==> src/rtl/cpu_pkg.sv <==
// Shared constants for the CPU front end: default widths, reset vector and
// the all-zero bubble encoding inserted into the pipeline.
package cpu_pkg;
    localparam int unsigned DEF_DATA_WIDTH = 32;
    localparam int unsigned DEF_ADDR_WIDTH = 10;
    localparam int unsigned DEF_RESET_PC   = 0;
    localparam logic [DEF_DATA_WIDTH-1:0] NOP_INSTR = '0;
endpackage

==> src/rtl/ifid_register.sv <==
// IF/ID pipeline register: bubble load beats hold, hold beats a normal load.
// Bubbles still record the PC they replace so decode sees a coherent address.
module ifid_register
    import cpu_pkg::*;
#(
    parameter int unsigned           DATA_WIDTH = DEF_DATA_WIDTH,
    parameter int unsigned           ADDR_WIDTH = DEF_ADDR_WIDTH,
    parameter logic [ADDR_WIDTH-1:0] RESET_PC   = ADDR_WIDTH'(DEF_RESET_PC)
) (
    input  logic                  clk,
    input  logic                  rst_n,
    input  logic                  i_bubble,
    input  logic                  i_hold,
    input  logic [DATA_WIDTH-1:0] i_instr,
    input  logic [ADDR_WIDTH-1:0] i_pc,
    output logic [DATA_WIDTH-1:0] o_instr,
    output logic [ADDR_WIDTH-1:0] o_pc,
    output logic [ADDR_WIDTH-1:0] o_pc_plus1,
    output logic                  o_valid
);
    logic [DATA_WIDTH-1:0] r_instr;
    logic [ADDR_WIDTH-1:0] r_pc;
    logic [ADDR_WIDTH-1:0] r_pc_plus1;
    logic                  r_valid;

    always_ff @(posedge clk) begin
        if (!rst_n) begin
            r_instr    <= DATA_WIDTH'(NOP_INSTR);
            r_pc       <= RESET_PC;
            r_pc_plus1 <= RESET_PC + ADDR_WIDTH'(1);
            r_valid    <= 1'b0;
        end else if (i_bubble) begin
            r_instr    <= DATA_WIDTH'(NOP_INSTR);
            r_pc       <= i_pc;
            r_pc_plus1 <= i_pc + ADDR_WIDTH'(1);
            r_valid    <= 1'b0;
        end else if (!i_hold) begin
            r_instr    <= i_instr;
            r_pc       <= i_pc;
            r_pc_plus1 <= i_pc + ADDR_WIDTH'(1);
            r_valid    <= 1'b1;
        end
    end

    assign o_instr    = r_instr;
    assign o_pc       = r_pc;
    assign o_pc_plus1 = r_pc_plus1;
    assign o_valid    = r_valid;
endmodule

==> src/rtl/instruction_fetch.sv <==
// Fetch stage: owns the PC, drives the synchronous instruction memory with
// pc_next so that imem_data always corresponds to pc_q after each edge.
module instruction_fetch
    import cpu_pkg::*;
#(
    parameter int unsigned           DATA_WIDTH = DEF_DATA_WIDTH,
    parameter int unsigned           ADDR_WIDTH = DEF_ADDR_WIDTH,
    parameter logic [ADDR_WIDTH-1:0] RESET_PC   = ADDR_WIDTH'(DEF_RESET_PC)
) (
    input  logic                  clk,
    input  logic                  rst_n,
    input  logic                  stall,
    input  logic                  flush,
    input  logic                  redirect,
    input  logic [ADDR_WIDTH-1:0] redirect_target,
    output logic [ADDR_WIDTH-1:0] imem_address,
    input  logic [DATA_WIDTH-1:0] imem_data,
    output logic [DATA_WIDTH-1:0] ifid_instr,
    output logic [ADDR_WIDTH-1:0] ifid_pc,
    output logic [ADDR_WIDTH-1:0] ifid_pc_plus1,
    output logic                  ifid_valid,
    output logic [31:0]           fetch_count
);
    logic [ADDR_WIDTH-1:0] r_pc;
    logic                  r_fvalid;
    logic [31:0]           r_fetch_count;
    logic [ADDR_WIDTH-1:0] w_pc_next;
    logic                  w_bubble;
    logic                  w_load;

    always_comb begin
        w_pc_next = r_pc;
        if (!rst_n)
            w_pc_next = RESET_PC;
        else if (redirect)
            w_pc_next = redirect_target;
        else if (stall || !r_fvalid)
            w_pc_next = r_pc;
        else
            w_pc_next = r_pc + ADDR_WIDTH'(1);
    end

    // Memory latches the same address the PC takes: no alignment skew.
    assign imem_address = w_pc_next;

    // Untrusted data only bubbles when not stalled; a stall holds IF/ID instead.
    assign w_bubble = redirect | flush | (~stall & ~r_fvalid);
    assign w_load   = ~redirect & ~flush & ~stall & r_fvalid;

    always_ff @(posedge clk) begin
        if (!rst_n) begin
            r_pc          <= RESET_PC;
            r_fvalid      <= 1'b0;
            r_fetch_count <= '0;
        end else begin
            r_pc     <= w_pc_next;
            r_fvalid <= 1'b1;
            if (w_load)
                r_fetch_count <= r_fetch_count + 32'd1;
        end
    end

    assign fetch_count = r_fetch_count;

    ifid_register #(
        .DATA_WIDTH (DATA_WIDTH),
        .ADDR_WIDTH (ADDR_WIDTH),
        .RESET_PC   (RESET_PC)
    ) u_ifid (
        .clk        (clk),
        .rst_n      (rst_n),
        .i_bubble   (w_bubble),
        .i_hold     (stall),
        .i_instr    (imem_data),
        .i_pc       (r_pc),
        .o_instr    (ifid_instr),
        .o_pc       (ifid_pc),
        .o_pc_plus1 (ifid_pc_plus1),
        .o_valid    (ifid_valid)
    );
endmodule

==> config.mk <==
export PLATFORM = asap7
export DESIGN_NAME = instruction_fetch
export DESIGN_NICKNAME = d
export VERILOG_FILES = /design/src/rtl/cpu_pkg.sv /design/src/rtl/ifid_register.sv /design/src/rtl/instruction_fetch.sv
export SDC_FILE = /design/constraint.sdc
export NUM_CORES = 1
export LEC_CHECK = 0
export BUFFER_PORTS_ARGS = -buffer_cell BUFx2_ASAP7_75t_R
export CAP_MARGIN = 20
export CORE_UTILIZATION = 48
export CORNER = TC
export CTS_BUF_LIST = BUFx8_ASAP7_75t_R
export CTS_CLUSTER_DIAMETER = 8
export DETAILED_ROUTE_END_ITERATION = 8
export HOLD_SLACK_MARGIN = 6.0
export PLACE_DENSITY = 0.73
export SYNTH_ARGS = -nofsm -noshare
export SYNTH_HDL_FRONTEND = slang
export SYNTH_SLANG_ARGS = --single-unit
export TNS_END_PERCENT = 30
==> constraint.sdc <==
# times in ps, capacitances in fF
create_clock -name clk -period 828 [get_ports clk]
set_input_delay 207 -clock clk [delete_from_list [all_inputs] [get_ports clk]]
set_output_delay 207 -clock clk [all_outputs]
set_load 0.5 [all_outputs]
After elaboration in Yosys (flattened, before gate mapping)

Cells that the tools add are included.

Register bits: 96

Add/sub/neg operators: 2
Equality and inequality tests: 1
Multiplexer cells: 8
Bitwise gates (word level): 11
Reduce and logical (&&, ||, !) cells: 3

Operators by type and width:

| cell                                                            | number |
|---|---|
| 10-bit 2-to-1 mux                                               | 7 |
| 32-bit by 1-bit adder with 32-bit output, second input constant | 1 |
| 10-bit by 1-bit adder with 10-bit output, second input constant | 1 |
| 1-bit inverter                                                  | 5 |
| 1-bit bitwise AND                                               | 4 |
| 2-bit by 1-bit != test with 1-bit output, second input constant | 1 |
| 1-bit bitwise OR                                                | 2 |
| 2-bit OR reduction                                              | 1 |
| 1-bit logical NOT                                               | 1 |
| 1-bit logical OR                                                | 1 |
| 1-bit 2-to-1 mux                                                | 1 |

Depth between registers and ports, before layout

Gate-level depths: netlist of the first run.

Depth in word-level cells: 5
Depth in mapped cells: 7

Cells and area by module

Synthesis of the first run repeated with hierarchy kept, for this count alone.

Cell total of the unflattened synthesis: 512
Area total of the unflattened synthesis: 63.802 um^2

Modules (own cells, without submodules):

| module            | instances | cells each | area an instance (um^2) | sequential area each (um^2) |
|---|---|---|---|---|
| ifid_register     | 1         | 257        | 32.747                  | 15.455 |
| instruction_fetch | 1         | 255        | 31.055                  | 12.539 |

Least setup slack after synthesis of the first run

Ideal clock, no wire load.

Kind: input to output
Start point: input port stall
End point: output port imem_address[9]
Arrival time: 433.7 ps
Data required time: 621.0 ps
Slack: 187.3 ps
Stages: 7
Cells stage by stage: BUFx2 -> OR2x2 -> BUFx2 -> OR5x1 -> NOR2x1 -> XNOR2x2 -> OA211x2

Longest elaborated chain between the ends: 4

Ends and longest elaborated chain:

| element            | line                    | text |
|---|---|---|
| start: declaration | instruction_fetch.sv:12 | `input logic stall,` |
| 1-bit logical OR   | instruction_fetch.sv:37 | `else if (stall \|\| !r_fvalid)` |
| 10-bit 2-to-1 mux  | instruction_fetch.sv:37 |  |
| 10-bit 2-to-1 mux  | instruction_fetch.sv:35 | `else if (redirect)` |
| 10-bit 2-to-1 mux  | instruction_fetch.sv:33 | `if (!rst_n)` |
| end: declaration   | instruction_fetch.sv:16 | `output logic [ADDR_WIDTH-1:0] imem_address,` |

No other way between the ends.

Worst setup path after layout of the first run

Same ends and word-level chain as after synthesis.

==> flow_summary.json, run 1 <==
{
  "grt_setup_unrepaired": "no",
  "wirelength_mm": 1.27,
  "cts_max_path_buffers": 2,
  "tns_ps": 0,
  "placedCellCount": 693,
  "finalHoldViolCount": 0,
  "clock-sinks": 96,
  "die_w_um": 13.4,
  "internal_power_uw": 197,
  "ff_latch_area_um2": 28.0,
  "drive_above_1_share": 0.480,
  "finalInstanceArea_um2": 75.2,
  "synthesis.area_um2": 62.8,
  "io-pin-count": 142,
  "hold_path.class": "reg2reg",
  "cts_resized": 0,
  "slew_viol_final": 0,
  "cp.buffers_inverters": 2,
  "fill_cells": 729,
  "drtIter0Drc": 109,
  "maxCapViolations": 0,
  "max-slew-margin-rel": 0.269,
  "start_util": 0.486,
  "syn2layout_area_growth_pct": 19.7,
  "synthFlopType": "DFFHQNx1",
  "netSwitchingPower_uw": 62.0,
  "clock_power_share": 0.336,
  "p_comb_frac": 0.107,
  "layout.cells.non_filler": 709,
  "tightest_slew_ps": 234,
  "synth_cell_types": 24,
  "yosysMostFrequentCell": "DFFHQNx1",
  "synth_area_leader_cell": "DFFHQNx1",
  "grt.total_usage": 0.0860,
  "yosysSeqAreaShare": 0.446,
  "fin_worst_skew_ps": 3.56,
  "max_freq_mhz": 1560,
  "cpMostUsedCell": "BUFx2",
  "vias": 4623,
  "coreArea_um2": 129,
  "synth_cells": 499,
  "syn_avg_cell_area_um2": 0.126,
  "timing.final.ws_setup_ps": 185,
  "htreeDepth": 3,
  "root_buffer": "BUFx8",
  "synth_async_sr_flop_share": 0,
  "startpoint_type": "input port",
  "cts_hold_buf": 0,
  "cts_setup_buffers": 0,
  "wl_per_cell_um": 1.79,
  "setup_viol": 0,
  "seqPwrFrac": 0.557,
  "power.density_nw_per_um2": 3440,
  "rows": 42,
  "irDropWorstVdd_mv": 1.17,
  "worstPathRequired_ps": 621,
  "cp_slowest_cell": "OR5x1",
  "grt_pass1_vias": 4291,
  "critical_path.top_delay_family": "simple AND/OR/NAND/NOR gates",
  "clk_pin_slew_ps": 18,
  "r2r_setup_slack_ps": 475,
  "path_cells": "BUFx2 -> OR2x2 -> OR5x1 -> NOR2x1 -> XNOR2x2 -> OA211x2 -> BUFx2",
  "n_antenna_cell": 0,
  "dpl_worst_slack_ps": 189,
  "clk_latency_ps": 55,
  "grt_pass1_wl_mm": 2.02,
  "port_buffers": 141,
  "gr-total-overflow": 0,
  "status": "finished clean",
  "endpoint_kind": "output port",
  "synth_top_area_frac": 0.446,
  "ant_nets": 0,
  "gp_congestion": 0.557,
  "grt_start_max_net_pins": 54,
  "dieArea_um2": 181,
  "synth_area_leaders": "DFFHQNx1 45%, OA211x2 10%, OR2x2 6.3%, INVx1 6.2%, AND3x1 4.9%",
  "cp_data_arrival_time_ps": 436,
  "slowest_delay_ps": 65,
  "p_leak_nw": 71.8,
  "ys_ff_latch": 96,
  "ys.warnings.count": 1,
  "finalNetCount": 667,
  "place_hpwl_um": 933,
  "multi_input_area_um2": 28.4,
  "p_sw_frac": 0.239,
  "worst-setup-path-type": "in2out",
  "fin_crit_ps": 643,
  "vias_per_cell": 6.52,
  "dpl_cell_area_um2": 73.2,
  "synth_common_cells": "96 x DFFHQNx1, 89 x INVx1, 55 x OA211x2",
  "critPathMaxFanout": 9,
  "firstDrtPassIters": 4,
  "syn_nets": 546,
  "drc": 0,
  "period_share": 0.776,
  "cts_tree": "built",
  "cts_buffers": 9,
  "die_h_um": 13.4
}
## cell families (layout without fill, tap and decap cells)
family,Yosys count,in the layout,synth area share
flip-flops,96,96,0.446
AO/OA/AOI/OAI,101,101,0.182
XOR/XNOR,12,12,0.0306
buffers and inverters,122,248,0.103
AND/OR/NAND/NOR,168,168,0.239
## power groups by stage
stage / registers [mW] / clock network, mW / logic (mW)
floorplan: 0.148 / 0 / 0.0204
global placement: 0.149 / 0 / 0.0276
detailed placement: 0.149 / 0 / 0.0278
CTS: 0.144 / 0.0887 / 0.0280
global route: 0.144 / 0.0929 / 0.0293
finish: 0.144 / 0.0871 / 0.0278
## sequential cells by signal, indices dropped and copies added (netlist names)
name and cells:
r_pc 10, fetch_count 32, u_ifid.o_pc_plus1 10, u_ifid.o_pc 10, u_ifid.o_valid 1, r_fvalid 1
u_ifid.o_instr 32
## placed cells by master, fill, tap and decap left out
cell type,instances
NAND2x1,31
OA21x2,11
BUFx8,9
OR3x2,1
INVx1,90
OR3x1,19
OA211x2,55
AND3x1,35
XNOR2x2,6
AO21x1,8
AO32x1,4
BUFx2,141
OAI21x1,19
NOR2x1,3
AO22x1,2
INVx2,4
INVx4,1
AND4x1,1
XOR2x2,6
INVx5,1
OR2x2,45
OR5x1,6
DFFHQNx1,96
OR4x1,9
AND2x2,17
BUFx3,2
AND3x2,1
AOI21x1,2
## worst paths after layout
kind,cells past startpoint,endpoint,start
setup / recovery,7,imem_address[9],stall
hold / removal,2,u_ifid.o_valid,u_ifid.o_valid
setup reg to reg,5,fetch_count[25],r_fvalid
hold reg to reg,2,u_ifid.o_valid,u_ifid.o_valid
## per-layer routing
| layer | GRT usage | wire length (um) | vias up |
|---|---|---|---|
| M7 | 0 | 0 | - |
| M6 | 0 | 0 | 0 |
| M5 | 0.0343 | 54 | 0 |
| M4 | 0.0364 | 143 | 69 |
| M3 | 0.149 | 547 | 298 |
| M2 | 0.207 | 526 | 2376 |
| M1 | - | - | 1880 |
## cell type report
class | instances | share of cell area
clock buffer | 9 | 0.0209
tap | 84 | 0.0326
sequential | 96 | 0.372
timing repair buffer | 143 | 0.139
clock inverter | 7 | 0.00620
multi-input combinational | 281 | 0.377
inverter | 89 | 0.0518
## tightest hold or removal path, cell delays in order (launching register included)
cell and delay (ps):
DFFHQNx1 49, INVx1 10, OA21x2 23
## through the flow
stage	hold WS, ps	power [mW]	util
global placement	67.9	0.177	0.566
CTS	68.8	0.261	0.582
floorplan	65.7	0.169	-
global route	71.2	0.266	0.582
finish	68.2	0.259	0.582
detailed placement	68.5	0.177	0.566
Note: power is estimated with default switching activity, not from simulation.
==> run 2, diff against run 1 <==
==> constraint.sdc (replaced) <==
# times in ps, capacitances in fF
create_clock -name clk -period 610 [get_ports clk]
set_input_delay 152.5 -clock clk [delete_from_list [all_inputs] [get_ports clk]]
set_output_delay 152.5 -clock clk [all_outputs]
set_load 0.5 [all_outputs]
==> flow_summary.json, run 2 (synthesized netlist as in run 1, its figures left out) <==
{
  "root_buffer": "BUFx8",
  "critical_path.top_delay_family": "simple AND/OR/NAND/NOR gates",
  "slew_viol_final": 0,
  "dpl_worst_slack_ps": 76.1,
  "total_power_uw": 364,
  "grt_setup_unrepaired": "no",
  "wirelength_mm": 1.28,
  "maxCapViolations": 0,
  "cts_buffers": 9,
  "cts_tree": "built",
  "fin_crit_ps": 544,
  "finalInstanceArea_um2": 75.6,
  "wl_per_cell_um": 1.80,
  "rr_endpoint": "fetch_count[25]",
  "ff_latch_area_um2": 28.0,
  "clock_power_share": 0.358,
  "gr-total-overflow": 0,
  "grt_start_max_net_pins": 54,
  "cts_max_path_buffers": 2,
  "vias_per_cell": 6.55,
  "cp_data_arrival_time_ps": 391,
  "status": "finished clean",
  "power.density_nw_per_um2": 4810,
  "drive_above_1_share": 0.481,
  "start_util": 0.486,
  "p_comb_frac": 0.104,
  "cp_slowest_cell": "DFFHQNx1",
  "worst-path-stages": 6,
  "layout_common_cells": "141 x BUFx2, 96 x DFFHQNx1, 90 x INVx1",
  "worst-setup-path-type": "reg2out",
  "die_h_um": 13.4,
  "setup_viol": 0,
  "seqPwrFrac": 0.538,
  "startpoint_type": "flip-flop",
  "slowest_delay_ps": 83,
  "port_buffers": 141,
  "die_w_um": 13.4,
  "r2r_setup_slack_ps": 257,
  "syn2layout_area_growth_pct": 20.3,
  "hold_path.class": "reg2reg",
  "dpl_cell_area_um2": 73.3,
  "path_cells": "OR5x1 -> OR5x1 -> NOR2x1 -> XNOR2x2 -> OA211x2 -> BUFx2",
  "fin_worst_skew_ps": 3.63,
  "tightest_slew_ps": 203,
  "crit_path_end": "imem_address[9]",
  "finalNetCount": 668,
  "io-pin-count": 142,
  "critPathMaxFanout": 8,
  "layout.cells.non_filler": 710,
  "timing.final.ws_setup_ps": 66.4,
  "p_sw_frac": 0.235,
  "place_hpwl_um": 945,
  "period_share": 0.891,
  "rows": 42,
  "firstDrtPassIters": 4,
  "max_freq_mhz": 1840,
  "worstPathRequired_ps": 458,
  "finalHoldViolCount": 0,
  "endpoint_kind": "output port",
  "n_antenna_cell": 0,
  "hold_path_depth": 2,
  "dieArea_um2": 181,
  "grt_pass1_vias": 4436,
  "irDropWorstVdd_mv": 1.73,
  "vias": 4650,
  "internal_power_uw": 278,
  "p_leak_nw": 72.4,
  "fin_util": 0.585,
  "cts_resized": 0,
  "clock-sinks": 96,
  "layout_commonest_cell": "BUFx2",
  "gp_congestion": 0.559,
  "cpMostUsedCell": "OR5x1",
  "max-slew-margin-rel": 0.365,
  "tns_ps": 0,
  "placedCellCount": 694,
  "worstRegToRegCells": 5,
  "setup.worst_path.start": "r_pc[0]",
  "grt.total_usage": 0.0861,
  "reg2reg_from": "r_fvalid",
  "clk_latency_ps": 55,
  "grt_pass1_wl_mm": 2.01,
  "fill_cells": 705,
  "drtIter0Drc": 114,
  "cts_hold_buf": 0,
  "drc": 0,
  "clk_pin_slew_ps": 18,
  "cts_setup_buffers": 0,
  "ant_nets": 0,
  "netSwitchingPower_uw": 85.5,
  "htreeDepth": 3,
  "hold-worst-slack_ps": 68.3,
  "cp.buffers_inverters": 1,
  "min-delay-start": "u_ifid.o_valid",
  "multi_input_area_um2": 28.4,
  "coreArea_um2": 129
}
-- run 2: final cells by class --
cell class	instances	share of cell area
flip-flops and latches	96	0.370
multi-input cells	281	0.376
repair buffers	144	0.139
clock inverters	5	0.00502
well taps	84	0.0324
inverters	89	0.0515
clock buffers	11	0.0255
-- run 2: per-layer routing --
| metal | GRT usage | vias up | wire [um] |
|---|---|---|---|
| M1 | - | 1882 | - |
| M2 | 0.200 | 2411 | 515 |
| M3 | 0.153 | 279 | 564 |
| M4 | 0.0366 | 78 | 142 |
| M5 | 0.0355 | 0 | 58 |
| M6 | 0 | 0 | 0 |
| M7 | 0 | - | 0 |
-- run 2: power groups by stage --
stage                     combinational [mW]  clock (mW)  sequential (mW)
after detailed placement              0.0377           0            0.203
after global placement                0.0375           0            0.203
after global routing                  0.0397       0.138            0.196
after floorplan                       0.0276           0            0.201
after CTS                             0.0380       0.131            0.196
final                                 0.0378       0.130            0.196
-- run 2: worst min-delay path by stage --
stage / end
6_report: u_ifid.o_valid
5_1_grt: u_ifid.o_valid
4_1_cts: u_ifid.o_valid
3_5_place_dp: u_ifid.o_valid
3_3_place_gp: u_ifid.o_valid
2_1_floorplan: fetch_count[16]
-- run 2: worst register-to-register path: stages (launching register included) --
cell and delay [ps]:
DFFHQNx1 64, OR5x1 65, OR4x1 79, OR3x2 75, XNOR2x2 41, AND2x2 19
==> run 3, diff against run 2 <==
--- a/config.mk
+++ b/config.mk
@@ -5,15 +5,16 @@
 export SDC_FILE = /design/constraint.sdc
 export NUM_CORES = 1
 export LEC_CHECK = 0
-export BUFFER_PORTS_ARGS = -buffer_cell BUFx2_ASAP7_75t_R
+export BUFFER_PORTS_ARGS = -buffer_cell BUFx3_ASAP7_75t_R
 export CAP_MARGIN = 20
-export CORE_UTILIZATION = 48
+export CORE_UTILIZATION = 54
 export CORNER = TC
 export CTS_BUF_LIST = BUFx8_ASAP7_75t_R
 export CTS_CLUSTER_DIAMETER = 8
 export DETAILED_ROUTE_END_ITERATION = 8
 export HOLD_SLACK_MARGIN = 6.0
-export PLACE_DENSITY = 0.73
+export PLACE_DENSITY = 0.81
+export RECOVER_POWER = 25
 export SYNTH_ARGS = -nofsm -noshare
 export SYNTH_HDL_FRONTEND = slang
 export SYNTH_SLANG_ARGS = --single-unit
==> flow_summary.json, run 3 (synthesized netlist as in run 1, its figures left out) <==
{
  "status": "finished clean",
  "hold_path_depth": 2,
  "wl_per_cell_um": 1.81,
  "cp_data_arrival_time_ps": 389,
  "drc": 0,
  "tightest_slew_ps": 238,
  "grt.total_usage": 0.0930,
  "reg2reg_from": "r_fvalid",
  "tns_ps": 0,
  "drtIter0Drc": 124,
  "max-slew-margin-rel": 0.257,
  "drive_above_1_share": 0.482,
  "min-delay-start": "u_ifid.o_valid",
  "endpoint_kind": "output port",
  "period_share": 0.887,
  "vias": 4751,
  "rows": 39,
  "finalNetCount": 667,
  "hold_end": "u_ifid.o_valid",
  "htreeDepth": 3,
  "irDropWorstVdd_mv": 2.51,
  "grt_pass1_vias": 4304,
  "setup_viol": 0,
  "startpoint_type": "flip-flop",
  "layout_common_cells": "101 x BUFx3, 96 x DFFHQNx1, 89 x INVx1",
  "max_freq_mhz": 1850,
  "slew_viol_final": 0,
  "fin_crit_ps": 541,
  "ant_nets": 0,
  "power.density_nw_per_um2": 4690,
  "worst-setup-path-type": "reg2out",
  "place_hpwl_um": 938,
  "critPathMaxFanout": 8,
  "firstDrtPassIters": 5,
  "worstPathRequired_ps": 458,
  "clk_latency_ps": 55,
  "gr-total-overflow": 0,
  "fin_worst_skew_ps": 3.49,
  "worstRegToRegCells": 5,
  "cts_buffers": 9,
  "grt_pass1_wl_mm": 2.01,
  "p_leak_nw": 76.9,
  "rr_endpoint": "fetch_count[25]",
  "n_antenna_cell": 0,
  "layout_commonest_cell": "BUFx3",
  "clk_pin_slew_ps": 19,
  "hold_path.class": "reg2reg",
  "cts_max_path_buffers": 2,
  "syn2layout_area_growth_pct": 21.9,
  "cts_setup_buffers": 0,
  "fill_cells": 633,
  "clock-sinks": 96,
  "grt_start_max_net_pins": 55,
  "dieArea_um2": 163,
  "die_h_um": 12.8,
  "placedCellCount": 687,
  "gp_congestion": 0.534,
  "port_buffers": 141,
  "finalHoldViolCount": 0,
  "cts_resized": 0,
  "wirelength_mm": 1.27,
  "coreArea_um2": 113,
  "start_util": 0.555,
  "grt_setup_unrepaired": "no",
  "r2r_setup_slack_ps": 254,
  "root_buffer": "BUFx8",
  "die_w_um": 12.8,
  "cts_tree": "built",
  "maxCapViolations": 0,
  "io-pin-count": 142,
  "vias_per_cell": 6.76,
  "layout.cells.non_filler": 703,
  "cts_hold_buf": 0
}
run 3: cell types whose count changed in the layout (fill, tap and decap cells not counted):
| cell | before | now |
|---|---|---|
| BUFx2 | 141 | 42 |
| BUFx3 | 3 | 101 |
| INVx4 | 1 | 4 |
| BUFx8 | 11 | 9 |
| INVx3 | 1 | 3 |
| INVx1 | 90 | 89 |
| INVx2 | 1 | 0 |
| INVx6 | 1 | 0 |
run 3: how the worst max path moves through the flow:
stage,end,startpoint,slack [ps]
2_1_floorplan,imem_address[9],stall,78
3_3_place_gp,imem_address[9],stall,84
3_5_place_dp,fetch_count[25],stall,82
4_1_cts,imem_address[9],r_pc[0],68
5_1_grt,imem_address[9],r_pc[0],59
6_report,imem_address[9],r_pc[0],69
run 3: layer usage:
| layer | track usage | part of all wire | vias up | wire length, um |
|---|---|---|---|---|
| M5 | 0.0331 | 0.039 | 0 | 49 |
| M2 | 0.218 | 0.41 | 2516 | 521 |
| M4 | 0.0367 | 0.10 | 75 | 128 |
| M3 | 0.171 | 0.45 | 280 | 572 |
| M7 | 0 | 0 | - | 0 |
| M1 | - | - | 1880 | - |
| M6 | 0 | 0 | 0 | 0 |
run 3: critical path: stages, from the launching register on:
cell and delay [ps]:
DFFHQNx1 84, OR5x1 76, OR5x1 68, NOR2x1 17, XNOR2x2 38, OA211x2 32
BUFx3 18
run 3: cell type report:
class                      count  area, um2  area share
multi-input combinational    281       28.4       0.371
sequential                    96       28.0       0.366
timing repair buffer         143       11.9       0.155
inverter                      89       3.89      0.0508
tap                           78       2.27      0.0297
clock buffer                   9       1.57      0.0206
clock inverter                 7      0.569     0.00742
run 3: report_power, final:
| group | internal (mW) | total (mW) | leakage [nW] | switching (mW) |
|---|---|---|---|---|
| registers | 0.192 | 0.196 | 21.2 | 0.00382 |
| logic | 0.0240 | 0.0404 | 52.9 | 0.0163 |
| clock network | 0.0555 | 0.124 | 2.79 | 0.0681 |
| total | 0.271 | 0.360 | 76.9 | 0.0882 |
run 3: per-stage QoR:
stage           util  cell area (um2)  total power, mW  setup slack [ps]  hold WS [ps]
2_1_floorplan      -             62.8            0.229              78.3          65.7
3_3_place_gp   0.663             75.1            0.244              84.3          67.7
3_5_place_dp   0.663             75.1            0.244              81.6          67.9
4_1_cts        0.682             77.2            0.361              68.0          68.1
5_1_grt        0.677             76.6            0.367              59.4          70.9
6_report       0.677             76.6            0.360              68.8          68.2
